## config.mk

```make
export PLATFORM = ihp-sg13g2
export DESIGN_NAME = cmos_arbiter
export DESIGN_NICKNAME = d
export VERILOG_FILES = /design/src/rtl/cmos_arbiter.sv
export SDC_FILE = /design/constraint.sdc
export NUM_CORES = 1
export LEC_CHECK = 0
export BUFFER_PORTS_ARGS = -buffer_cell sg13g2_buf_1
export CAP_MARGIN = 20
export CELL_PAD_IN_SITES_DETAIL_PLACEMENT = 1
export CELL_PAD_IN_SITES_GLOBAL_PLACEMENT = 1
export CORE_MARGIN = 25
export CORE_UTILIZATION = 40
export DETAILED_ROUTE_END_ITERATION = 8
export PLACE_DENSITY_LB_ADDON = 0.1
export SYNTH_ARGS = -nofsm -noshare
export SYNTH_HDL_FRONTEND = slang
export SYNTH_SLANG_ARGS = --single-unit
```

## constraint.sdc

```tcl
create_clock -name zclk -period 1.44 [get_ports zclk]
set_input_delay 0.072 -clock zclk [delete_from_list [all_inputs] [get_ports zclk]]
set_output_delay 0.072 -clock zclk [all_outputs]
set_load 0.05 [all_outputs]
```

## src/rtl/cmos_arbiter.sv

```systemverilog
// Arbitrates Z80-side and AVR-side accesses onto one shared CMOS store port.
// Latency: strobe at E0, grant at E1, ack high in the cycle after E3 (3-cycle transfer, 1 idle between).
// Backpressure: one pending request per side; strobes arriving while that side is pending are dropped.
module cmos_arbiter #(
   parameter bit Z_FIXED_PRIO = 1'b0
) (
   input  logic       zclk,
   input  logic       rst_n,
   input  logic       z_stb,
   input  logic [7:0] z_addr,
   input  logic       z_rnw,
   input  logic [7:0] z_wdata,
   output logic       z_ack,
   output logic [7:0] z_rdata,
   input  logic       a_stb,
   input  logic [7:0] a_addr,
   input  logic       a_rnw,
   input  logic [7:0] a_wdata,
   output logic       a_ack,
   output logic [7:0] a_rdata,
   output logic       cmos_req,
   output logic [7:0] cmos_addr,
   output logic       cmos_rnw,
   output logic [7:0] cmos_write,
   input  logic [7:0] cmos_read,
   output logic       busy
);

   typedef enum logic [1:0] {IDLE = 2'd0, ISSUE = 2'd1, HOLD = 2'd2} state_t;

   state_t     state;
   logic       last_avr;   // 1 = AVR side holds (or last held) the grant
   logic       z_pend, a_pend;
   logic [7:0] z_addr_q, z_wdata_q, a_addr_q, a_wdata_q;
   logic       z_rnw_q, a_rnw_q;
   logic       z_clr, a_clr, gnt_avr;

   // last_avr only moves on a grant, so during HOLD it names the side being served
   assign z_clr = (state == HOLD) && !last_avr;
   assign a_clr = (state == HOLD) &&  last_avr;

   // AVR wins if it is the only requester, or on a round-robin tie when Z80 went last
   assign gnt_avr = a_pend && (!z_pend || (!Z_FIXED_PRIO && !last_avr));

   // Z80 pending bit and request capture; a new strobe on the clearing edge wins
   always_ff @(posedge zclk or negedge rst_n) begin
      if (!rst_n) begin
         z_pend    <= 1'b0;
         z_addr_q  <= 8'h00;
         z_rnw_q   <= 1'b1;
         z_wdata_q <= 8'h00;
      end else if (z_stb && (!z_pend || z_clr)) begin
         z_pend    <= 1'b1;
         z_addr_q  <= z_addr;
         z_rnw_q   <= z_rnw;
         z_wdata_q <= z_wdata;
      end else if (z_clr) begin
         z_pend    <= 1'b0;
      end
   end

   // AVR pending bit and request capture; a new strobe on the clearing edge wins
   always_ff @(posedge zclk or negedge rst_n) begin
      if (!rst_n) begin
         a_pend    <= 1'b0;
         a_addr_q  <= 8'h00;
         a_rnw_q   <= 1'b1;
         a_wdata_q <= 8'h00;
      end else if (a_stb && (!a_pend || a_clr)) begin
         a_pend    <= 1'b1;
         a_addr_q  <= a_addr;
         a_rnw_q   <= a_rnw;
         a_wdata_q <= a_wdata;
      end else if (a_clr) begin
         a_pend    <= 1'b0;
      end
   end

   // Transfer FSM: grant and drive the store, wait for its registered read, then ack the owner
   always_ff @(posedge zclk or negedge rst_n) begin
      if (!rst_n) begin
         state      <= IDLE;
         busy       <= 1'b0;
         cmos_req   <= 1'b0;
         cmos_addr  <= 8'h00;
         cmos_rnw   <= 1'b1;
         cmos_write <= 8'h00;
         last_avr   <= 1'b1;
         z_ack      <= 1'b0;
         a_ack      <= 1'b0;
         z_rdata    <= 8'h00;
         a_rdata    <= 8'h00;
      end else begin
         z_ack <= 1'b0;
         a_ack <= 1'b0;
         case (state)
            IDLE: begin
               if (z_pend || a_pend) begin
                  state      <= ISSUE;
                  busy       <= 1'b1;
                  cmos_req   <= 1'b1;
                  last_avr   <= gnt_avr;
                  cmos_addr  <= gnt_avr ? a_addr_q  : z_addr_q;
                  cmos_rnw   <= gnt_avr ? a_rnw_q   : z_rnw_q;
                  cmos_write <= gnt_avr ? a_wdata_q : z_wdata_q;
               end
            end
            ISSUE: begin
               state    <= HOLD;
               cmos_req <= 1'b0;
            end
            HOLD: begin
               state <= IDLE;
               busy  <= 1'b0;
               if (last_avr) begin
                  a_rdata <= cmos_read;
                  a_ack   <= 1'b1;
               end else begin
                  z_rdata <= cmos_read;
                  z_ack   <= 1'b1;
               end
            end
            default: begin
               state    <= IDLE;
               busy     <= 1'b0;
               cmos_req <= 1'b0;
            end
         endcase
      end
   end

endmodule

```

# After elaboration in Yosys (flattened, before gate mapping)
# Cells that the tools add are included.
word_totals:
  word_cells: 61
  ff_bits: 76
  output_inout_bits: 37
classes:
  n_eq_ne: 3
  n_mux: 16
  n_reduce_logical: 20
  bitwise_logic: 3
op_table:
  columns: ["op", "n"]
  rows:
  - ["2-to-1 mux 8 bit", 2]
  - ["2-to-1 mux 1 bit", 10]
  - ["AND reduction 2 bit", 5]
  - ["logical AND 1 bit", 5]
  - ["logical OR 1 bit", 4]
  - ["case mux 1 bit (2 select lines)", 2]
  - ["case mux 2 bit (2 select lines)", 1]
  - ["nonzero test 2 bit", 2]
  - ["zero test 1 bit", 3]
  - ["inverter 1 bit", 3]
  - ["equality test 2 x 1 -> 1 bit (second input constant)", 1]
  - ["equality test 2 bit (second input constant)", 1]
  - ["zero test 2 bit", 1]
  - ["2-to-1 mux 2 bit", 1]
  - ["!= test 2 bit (second input constant)", 1]

# Logic depth before layout (Yosys ltp)
# Gate-level depths: netlist of the first run.
logic_depth:
  word_depth: 5
  depth_mapped: 5
  mapped_depth_nobuf: 3

# Worst setup path after synthesis of the first run
# No wires, ideal clock.
synth_timing:
  path_type: "flip-flop to flip-flop"
  startpoint: "register state[1]"
  endpoint: "register z_addr_q[0]"
  setup_ns: 0.122
  stages_incl_launch_ff: 6
  path_buffers: 2
  setup_slack_ns: 0.420
  required_ns: 1.318
  arrival_ns: 0.898
  period_less_slack_ns: 1.020
  path_cell_list: "dfrbpq_1 > nand3b_1 > buf_4 > a21oi_2 > buf_8 > mux2_1"
synth_between:
  elab_chain_len: 4
synth_lines:
  columns: ["element", "line_no", "text"]
  rows:
  - ["start: declaration", "31", "state_t state;"]
  - ["start signal: assignment", "82", "state <= IDLE;"]
  - ["start signal: assignment", "99", "state <= ISSUE;"]
  - ["start signal: assignment", "109", "state <= HOLD;"]
  - ["equality test 2 bit", "39", "assign z_clr = (state == HOLD) && !last_avr;"]
  - ["logical AND 1 bit", "39", null]
  - ["logical OR 1 bit", "52", "end else if (z_stb && (!z_pend || z_clr)) begin"]
  - ["logical AND 1 bit", "52", null]
  - ["end signal: assignment", "54", "z_addr_q <= z_addr;"]
  - ["end: declaration", "34", "logic [7:0] z_addr_q, z_wdata_q, a_addr_q, a_wdata_q;"]
# No other way between the ends.
# A chain may end at the register's enable or synchronous reset.

# Worst setup path in the final report of the first run
layout_timing:
  startpoint: "register state[0]"
  endpoint: "register a_wdata_q[7]"
layout_between:
  elab_chain_len: 4
layout_lines:
  columns: ["element", "line_no", "text"]
  rows:
  - ["equality test 2 bit", "40", "assign a_clr = (state == HOLD) && last_avr;"]
  - ["logical AND 1 bit", "40", null]
  - ["logical OR 1 bit", "69", "end else if (a_stb && (!a_pend || a_clr)) begin"]
  - ["logical AND 1 bit", "69", null]
  - ["end signal: assignment", "73", "a_wdata_q <= a_wdata;"]
  - ["end: declaration", "34", null]
# No other way between the ends.

==> results.yml, run 1 <==
setup_path:
  cell_with_the_largest_stage_delay_on_the_worst_path: "sg13g2_o21ai_1"
  cells_traversed_along_the_worst_timing_path: "nand2b_1, o21ai_1, buf_8, mux2_1"
  critical-path-max-stage-delay_ns: 0.35
  critical_path_required_ns: 1.65
  critical_path.endpoint_type: "register"
  worstSetupPathType: "register to register"
  worstPathMaxFanout: 8
  crit_path_start_kind: "register"
  critPathArrivalTime_ns: 1.37
route:
  vias: 2434
  post_drt_via_cell_ratio: 5.73
  wl_um: 12400
  drt_iter0_drc: 83
  detail_route.drc_violations: 0
  postRouteAntennaNets: 0
  wl_per_cell_um: 29.1
  first_pass_iters: 4
worst_hold_path:
  worstHoldPathType: "input pin to async pin"
finish:
  finalNetCount: 469
  syn_to_final_growth_pct: 32.1
  fin_cells: 425
  postLayoutCoreUtil_pct: 54.9
  post_route_cells_drive_above_1_share_pct: 5.88
  antenna_cells_inserted: 0
sta:
  final_period_minus_worst_setup_slack_ns: 1.16
  hold_viol: 0
  setup_total_negative_slack_ns: 0
  fmax_ghz: 0.864
  number_of_max_fanout_violations_in_the_final_report: 1
  fin_ws_ns: 0.282
  final_max_slew_viols: 0
  setup_viol: 0
  final.period_utilization_pct: 80.4
  rel_slew_slack_pct: 84.4
  grt_setup_unrepaired: "false"
  final.setup_skew_ns: 0.00478
  worstMarginPinSlew_ns: 0.390
place:
  placement.setup.worst_slack_ns: 0.271
  gp_congestion: 0.514
  place_hpwl_um: 9540
  post-place-cells: 360
  port-buffer-count: 82
cts:
  htree_levels: 4
  clk_latency_ns: 0.33
  cts.path.max_buffers: 2
  clockRootBuffer: "sg13g2_buf_4"
  post-cts-setup-buffers: 0
  clock_tree_from_tritoncts: "built"
  ctsResizeCount: 0
  cts.sinks: 76
  cts_hold_buf: 44
  clk_transition_reported_paths_ns: 0.03
  cts-buffers-inserted: 17
floorplanning:
  rows: 31
  dieWidth_um: 171
  floorplan.initialDensity_pct: 41.6
  core_area_sq_um: 14100
  floorplan.io_pins: 83
  nWellTaps: 0
  design.die.area_sq_um: 29300
  die_y_um: 171
global_routing:
  grt_util_metal3_pct: 9.84
  grt_overflow_total: 0
  grt_pass1_wl_um: 19500
  antenna_found_initial: 0
  grt.metal2_usage_pct: 15.0
  gr-usage-all-layers_pct: 6.07
  busiest_layer: "Metal2"
  grt_util_metal4_pct: 0
  grt_start_max_net_pins: 17
  number_of_global_route_vias_before_repair: 2858
logic_synthesis:
  synthFlopType: "sg13g2_dfrbpq_1"
  flop_and_latch_count_out_of_synthesis: 76
  seq_area_frac_synth_pct: 63.4
  yosys_warnings: 1
  post-synth-top-area-fraction_pct: 63.4
  synth_area_per_cell_sq_um: 22.6
  synthesized_cell_area_sq_um: 5870
  synth.area.top_cells: "sg13g2_dfrbpq_1 63%, sg13g2_mux2_1 15%, sg13g2_a221oi_1 4.2%, sg13g2_o21ai_1 3.7%, sg13g2_a22oi_1 3.1%"
  synth.most_common_cell: "sg13g2_dfrbpq_1"
  synth_common_cells: "76 x sg13g2_dfrbpq_1, 50 x sg13g2_mux2_1, 27 x sg13g2_inv_1"
  postSynthCellCount: 260
  yosysUniqueCellTypes: 18
  synth_top_area_cell: "sg13g2_dfrbpq_1"
  syn-num-nets: 306
power_and_ir_drop:
  ir_drop_uv: 10500
  power.density_nw_per_um2: 1160
  leakagePower_nw: 422
run_status:
  outcome: "finished with violations"
  failed_checks: "fanout limit"
run:
  maxCapViolCount: 0
-- critical path, delay by kind of cell (launching register included) --
family	cells	cell delay, ns
buffers and inverters	1	0.19
AND/OR/NAND/NOR	1	0.13
multiplexers	1	0.16
flip-flops	1	0.22
AO/OA/AOI/OAI	1	0.35
-- cell type report --
class,count,area (sq um)
Clock inverter,4,21.8
Inverter,27,147
Clock buffer,17,392
Multi-Input combinational cell,138,1830
Sequential cell,76,3720
Timing Repair Buffer,163,1640
Fill cell,862,6360
-- sequential cells by signal (all words and copies together) (netlist names), 2 cells and up --
register / cells
z_rdata: 8
z_wdata_q: 8
state: 2
a_addr_q: 8
a_wdata_q: 8
a_rdata: 8
cmos_addr: 8
cmos_write: 8
z_addr_q: 8
-- through the flow --
step / total power, mW / hold slack, ns / area (sq um)
floorplan: 6.80 / 0.165 / 5870
global placement: 7.58 / 0.259 / 6620
detailed placement: 7.65 / 0.262 / 6620
CTS: 9.13 / 0.0750 / 7750
global route: 9.55 / 0.0761 / 7750
finish: 9.01 / 0.0708 / 7750
-- layer usage --
metal   vias up  routed length, um
Metal2     1112               6750
Metal5        -                  0
Metal4        0                 97
Metal3       10               5510
Metal1     1312                  -
-- worst paths after layout --
kind	from	endpoint	slack, ns	depth (start not counted)
max in group asynchronous	rst_n	a_addr_q[5]$_DFFE_PN0P_	0.89	3
worst min register to register	cmos_addr[1]$_DFFE_PN0P_	cmos_addr[1]$_DFFE_PN0P_	0.29	2
worst min-delay path	rst_n	z_wdata_q[1]$_DFFE_PN0P_	0.07	1
worst max register to register	state[0]$_DFFE_PN0P_	a_wdata_q[7]$_DFFE_PN0P_	0.28	4
min in group zclk	z_addr[5]	z_addr_q[5]$_DFFE_PN0P_	0.29	3
worst max-delay path	state[0]$_DFFE_PN0P_	a_wdata_q[7]$_DFFE_PN0P_	0.28	4
-- kinds of logic (layout without fill, tap and decap cells) --
family	after synthesis	in the layout	share of synthesized area [%]
compound gates	59	59	11.3
mux	50	50	15.5
simple gates	29	29	4.45
buf+inv	46	211	5.35
flops	76	76	63.4
-- report_power, final --
part / total (mW) / internal, mW / switching, mW
Clock: 1.39 / 0.845 / 0.541
Sequential: 4.64 / 4.30 / 0.344
Combinational: 2.98 / 1.17 / 1.81
Total: 9.01 / 6.31 / 2.70
-- layout by cell type (no fill, tap or decap), drive strengths merged --
master | Yosys | routed
a21oi | 1 | 1
a221oi | 17 | 17
a22oi | 17 | 17
and2 | 17 | 17
buf | 19 | 136
dfrbpq | 76 | 76
dlygate4sd3 | 0 | 44
inv | 27 | 31
mux2 | 50 | 50
nand2 | 1 | 1
nand2b | 4 | 4
nand3b | 1 | 1
nor2 | 2 | 2
nor2b | 2 | 2
o21ai | 24 | 24
or2 | 2 | 2
Note: power is estimated with default switching activity, not from simulation.
==> run 2, diff against run 1 <==
clock period = 0.9 ns   (was 1.44 ns; I/O delays follow)
==> results.yml, run 2 (synthesis gave the netlist of run 1 again) <==
finish:
  finalNetCount: 492
  most_common_cell_after_layout_fill_and_taps_aside: "sg13g2_buf_1"
  most-common-layout-cells: "117 x sg13g2_buf_1, 71 x sg13g2_dfrbpq_1, 50 x sg13g2_mux2_1"
  num-fill-cells: 863
  antenna_cells_inserted: 0
  fin_cells: 459
  syn_to_final_growth_pct: 42.3
  post_route_cells_drive_above_1_share_pct: 14.4
global_routing:
  grt_overflow_total: 0
  grt_start_max_net_pins: 17
  gr-usage-all-layers_pct: 6.24
  antenna_found_initial: 0
  number_of_global_route_vias_before_repair: 2905
  grt_pass1_wl_um: 19900
sta:
  grt_setup_unrepaired: "true"
  worstMarginPinSlew_ns: 0.239
  hold_viol: 0
  final.setup_skew_ns: 0.00768
  final_max_slew_viols: 0
  final.period_utilization_pct: 103
  setup_total_negative_slack_ns: -0.333
  setup_viol: 21
  fmax_ghz: 1.08
  number_of_max_fanout_violations_in_the_final_report: 1
  final_period_minus_worst_setup_slack_ns: 0.930
  rel_slew_slack_pct: 90.4
  fin_ws_ns: -0.0302
  finalHoldWorstSlack_ns: 0.0506
cts:
  clk_latency_ns: 0.34
  htree_levels: 4
  cts.sinks: 76
  cts-buffers-inserted: 17
  clockRootBuffer: "sg13g2_buf_4"
  clock_tree_from_tritoncts: "built"
  clk_transition_reported_paths_ns: 0.03
  cts.path.max_buffers: 2
floorplanning:
  floorplan.initialDensity_pct: 41.6
  rows: 31
  floorplan.io_pins: 83
  design.die.area_sq_um: 29300
  die_y_um: 171
  core_area_sq_um: 14100
  nWellTaps: 0
  dieWidth_um: 171
route:
  drt_iter0_drc: 128
  first_pass_iters: 4
  vias: 2559
  wl_um: 13000
  wl_per_cell_um: 28.4
  postRouteAntennaNets: 0
  detail_route.drc_violations: 0
  post_drt_via_cell_ratio: 5.58
power_and_ir_drop:
  leakagePower_nw: 389
  power.density_nw_per_um2: 1840
  ir_drop_uv: 18600
place:
  port-buffer-count: 82
  gp_congestion: 0.528
  post-place-cells: 375
  place_hpwl_um: 9700
setup_path:
  crit_path_start_kind: "register"
  worstSetupPathType: "register to register"
  worstPathMaxFanout: 7
  critical_path.endpoint_type: "register"
  critPathArrivalTime_ns: 1.15
  critical_path_required_ns: 1.12
worst_hold_path:
  worstHoldPathType: "input pin to async pin"
run_status:
  outcome: "finished with violations"
  failed_checks: "fanout limit, setup timing"
run:
  maxCapViolCount: 0
-- run 2: cell count changes in the layout (fill, tap and decap cells not counted), sizes merged --
cell  before  now
buf      136  170
-- run 2: worst paths after layout --
check / start / end / slack, ns / cells past startpoint
max in group asynchronous: rst_n / a_rdata[4]$_DFFE_PN0P_ / 0.55 / 3
hold reg to reg: busy$_DFFE_PN0P_ / busy$_DFFE_PN0P_ / 0.29 / 2
hold / removal: rst_n / a_addr_q[3]$_DFFE_PN0P_ / 0.05 / 1
setup / recovery: state[0]$_DFFE_PN0P_ / cmos_write[7]$_DFFE_PN0P_ / -0.03 / 6
min in group zclk: z_addr[0] / z_addr_q[0]$_DFFE_PN0P_ / 0.25 / 3
setup reg to reg: state[0]$_DFFE_PN0P_ / cmos_write[7]$_DFFE_PN0P_ / -0.03 / 6
-- run 2: metrics by stage --
stage	power [mW]	cell area, sq um	setup WS (ns)	util (%)
CTS	15.3	8240	-0.0277	58.4
detailed placement	12.6	6950	-0.0339	49.2
global route	16.2	8360	-0.0857	59.2
global placement	12.5	6950	-0.0334	49.2
floorplan	10.9	5890	-0.0968	-
finish	15.3	8360	-0.0302	59.2
-- run 2: where the power goes --
group | total (mW) | internal (mW) | switching (mW)
clock | 2.41 | 1.49 | 0.922
combinational | 5.49 | 2.41 | 3.08
sequential | 7.44 | 6.90 | 0.547
total | 15.3 | 10.8 | 4.55
-- run 2: layout make-up --
class	instances	area (sq um)	share of cell area [%]
clock inverters	4	21.8	0.261
multi-input cells	138	1850	22.2
inverters	27	149	1.78
clock buffers	28	472	5.65
repair buffers	186	2130	25.5
flip-flops and latches	76	3730	44.7
-- run 2: repair_timing --
| action | in CTS | in global routing |
|---|---|---|
| endpoints found under the hold margin | 52 | 0 |
| gates resized for setup | 7 | 17 |
| setup endpoints to repair | 53 | 61 |
| hold buffers | 44 | 0 |
| setup buffers | 3 | 6 |
| pin swaps | 4 | 11 |
-- run 2: layer usage --
layer	GRT usage [%]	vias to the layer above	wire length, um
Metal5	0	-	0
Metal1	-	1368	-
Metal2	16.2	1161	7280
Metal4	0	0	168
Metal3	9.55	30	5570
-- run 2: worst max-delay path, stage by stage, from the launching register on --
cell and delay [ns]:
sg13g2_dfrbpq_2 0.19, sg13g2_buf_1 0.08, sg13g2_or2_2 0.17, sg13g2_buf_8 0.09
sg13g2_buf_1 0.07, sg13g2_a221oi_1 0.12, sg13g2_a22oi_1 0.08
==> run 3, diff against run 2 <==
CAP_MARGIN = default   (was 20)
CTS_CLUSTER_SIZE = 4   (was default)
PLACE_DENSITY = 0.82   (was default)
PLACE_DENSITY_LB_ADDON = default   (was 0.1)
==> results.yml, run 3 (synthesis gave the netlist of run 1 again) <==
run_status:
  outcome: "finished with violations"
  failed_checks: "fanout limit, setup timing"
sta:
  final_max_slew_viols: 0
  final_period_minus_worst_setup_slack_ns: 1.02
  fmax_ghz: 0.981
  fin_ws_ns: -0.120
  rel_slew_slack_pct: 89.2
  number_of_max_fanout_violations_in_the_final_report: 1
  finalHoldWorstSlack_ns: 0.0745
  setup_viol: 55
  worstMarginPinSlew_ns: 0.271
  final.setup_skew_ns: 0.00435
  hold_viol: 0
  final.period_utilization_pct: 113
  grt_setup_unrepaired: "true"
finish:
  finalNetCount: 495
  syn_to_final_growth_pct: 42.2
  most_common_cell_after_layout_fill_and_taps_aside: "sg13g2_buf_1"
  post_route_cells_drive_above_1_share_pct: 14.7
  most-common-layout-cells: "116 x sg13g2_buf_1, 71 x sg13g2_dfrbpq_1, 50 x sg13g2_mux2_1"
  antenna_cells_inserted: 0
power_and_ir_drop:
  leakagePower_nw: 386
  ir_drop_uv: 13800
  power.density_nw_per_um2: 1910
setup_path:
  cells_traversed_along_the_worst_timing_path: "nand2b_1, o21ai_1, buf_8, buf_1, mux2_1"
  r2r.worst_path.cells: 5
  worstReg2RegEnd: "a_wdata_q[4]$_DFFE_PN0P_"
  critical_path_required_ns: 1.12
  worstPathMaxFanout: 7
  rrSetupSlack_ns: -0.12
  worstSetupPathType: "register to register"
  cell_with_the_largest_stage_delay_on_the_worst_path: "sg13g2_o21ai_1"
  critical_path_buffers_and_inverters: 2
  critical-path-max-stage-delay_ns: 0.20
  cpLargestDelayFamily: "buffers and inverters"
  critical_path.endpoint_type: "register"
  crit_path_start_kind: "register"
  critPathArrivalTime_ns: 1.24
  crit-reg2reg-launch: "state[0]$_DFFE_PN0P_"
route:
  wl_per_cell_um: 33.6
  postRouteAntennaNets: 0
  first_pass_iters: 4
  post_drt_via_cell_ratio: 6.05
  vias: 2797
  drt_iter0_drc: 148
  detail_route.drc_violations: 0
  wl_um: 15500
cts:
  cts.path.max_buffers: 2
  cts.sinks: 76
  cts-buffers-inserted: 17
  htree_levels: 4
  clk_transition_reported_paths_ns: 0.04
  clockRootBuffer: "sg13g2_buf_4"
  clock_tree_from_tritoncts: "built"
  clk_latency_ns: 0.34
floorplanning:
  floorplan.initialDensity_pct: 41.6
  dieWidth_um: 171
  core_area_sq_um: 14100
  nWellTaps: 0
  die_y_um: 171
  floorplan.io_pins: 83
  rows: 31
  design.die.area_sq_um: 29300
global_routing:
  grt_overflow_total: 0
  grt_pass1_wl_um: 22000
  grt_start_max_net_pins: 17
  number_of_global_route_vias_before_repair: 3000
  gr-usage-all-layers_pct: 6.89
  antenna_found_initial: 0
place:
  placement.setup.worst_slack_ns: -0.0602
  gp_congestion: 0.554
  place_hpwl_um: 10300
  port-buffer-count: 82
run:
  maxCapViolCount: 0
worst_hold_path:
  worstHoldPathType: "input pin to async pin"
[run 3: worst max-delay path by stage]
stage                                     from                       end  slack (ns)  cells past startpoint
final                     state[0]$_DFFE_PN0P_  a_wdata_q[4]$_DFFE_PN0P_       -0.12                      5
after global routing      state[0]$_DFFE_PN0P_  a_wdata_q[4]$_DFFE_PN0P_       -0.16                      5
after CTS                 state[0]$_DFFE_PN0P_   a_addr_q[7]$_DFFE_PN0P_       -0.06                      5
after detailed placement  state[0]$_DFFE_PN0P_   a_addr_q[7]$_DFFE_PN0P_       -0.06                      5
after global placement    state[0]$_DFFE_PN0P_   a_addr_q[7]$_DFFE_PN0P_       -0.03                      5
after floorplan           state[0]$_DFFE_PN0P_   z_addr_q[0]$_DFFE_PN0P_        -0.1                      5
[run 3: through the flow]
step	setup TNS (ns)	utilization (%)	cell area [sq um]	power, mW	cells
after floorplan	-0.968	-	5890	10.9	260
after global placement	-0.507	48.8	6890	12.4	376
after detailed placement	-1.15	48.8	6890	12.6	376
after CTS	-0.723	58.1	8200	15.4	459
after global routing	-4.77	59.1	8350	16.7	462
final	-2.32	59.1	8350	15.9	462
[run 3: final cells by class]
| class | instances | area [sq um] |
|---|---|---|
| flip-flops and latches | 76 | 3730 |
| fillers | 856 | 5770 |
| multi-input cells | 138 | 1850 |
| clock inverters | 4 | 21.8 |
| repair buffers | 189 | 2130 |
| clock buffers | 28 | 472 |
| inverters | 27 | 149 |
[run 3: where the power goes]
group	switching, mW	total, mW	internal [mW]
Combinational	3.36	5.94	2.58
Sequential	0.636	7.53	6.90
Clock	0.962	2.45	1.49
Total	4.96	15.9	11.0
[run 3: metal layers]
metal   global-route usage, %  vias up  routed length, um
Metal1                      -     1375                  -
Metal2                   18.2     1326               8360
Metal3                   10.2       94               6580
Metal4                      0        2                589
Metal5                      0        -                 15
[run 3: timing repair]
item / 4_1_cts / 5_1_grt
gates resized for setup: 14 / 16
pin swaps: 5 / 6
setup endpoints to repair: 57 / 69
hold endpoints to repair: 52 / 0
setup buffers: 7 / 3
hold buffers: 44 / 0
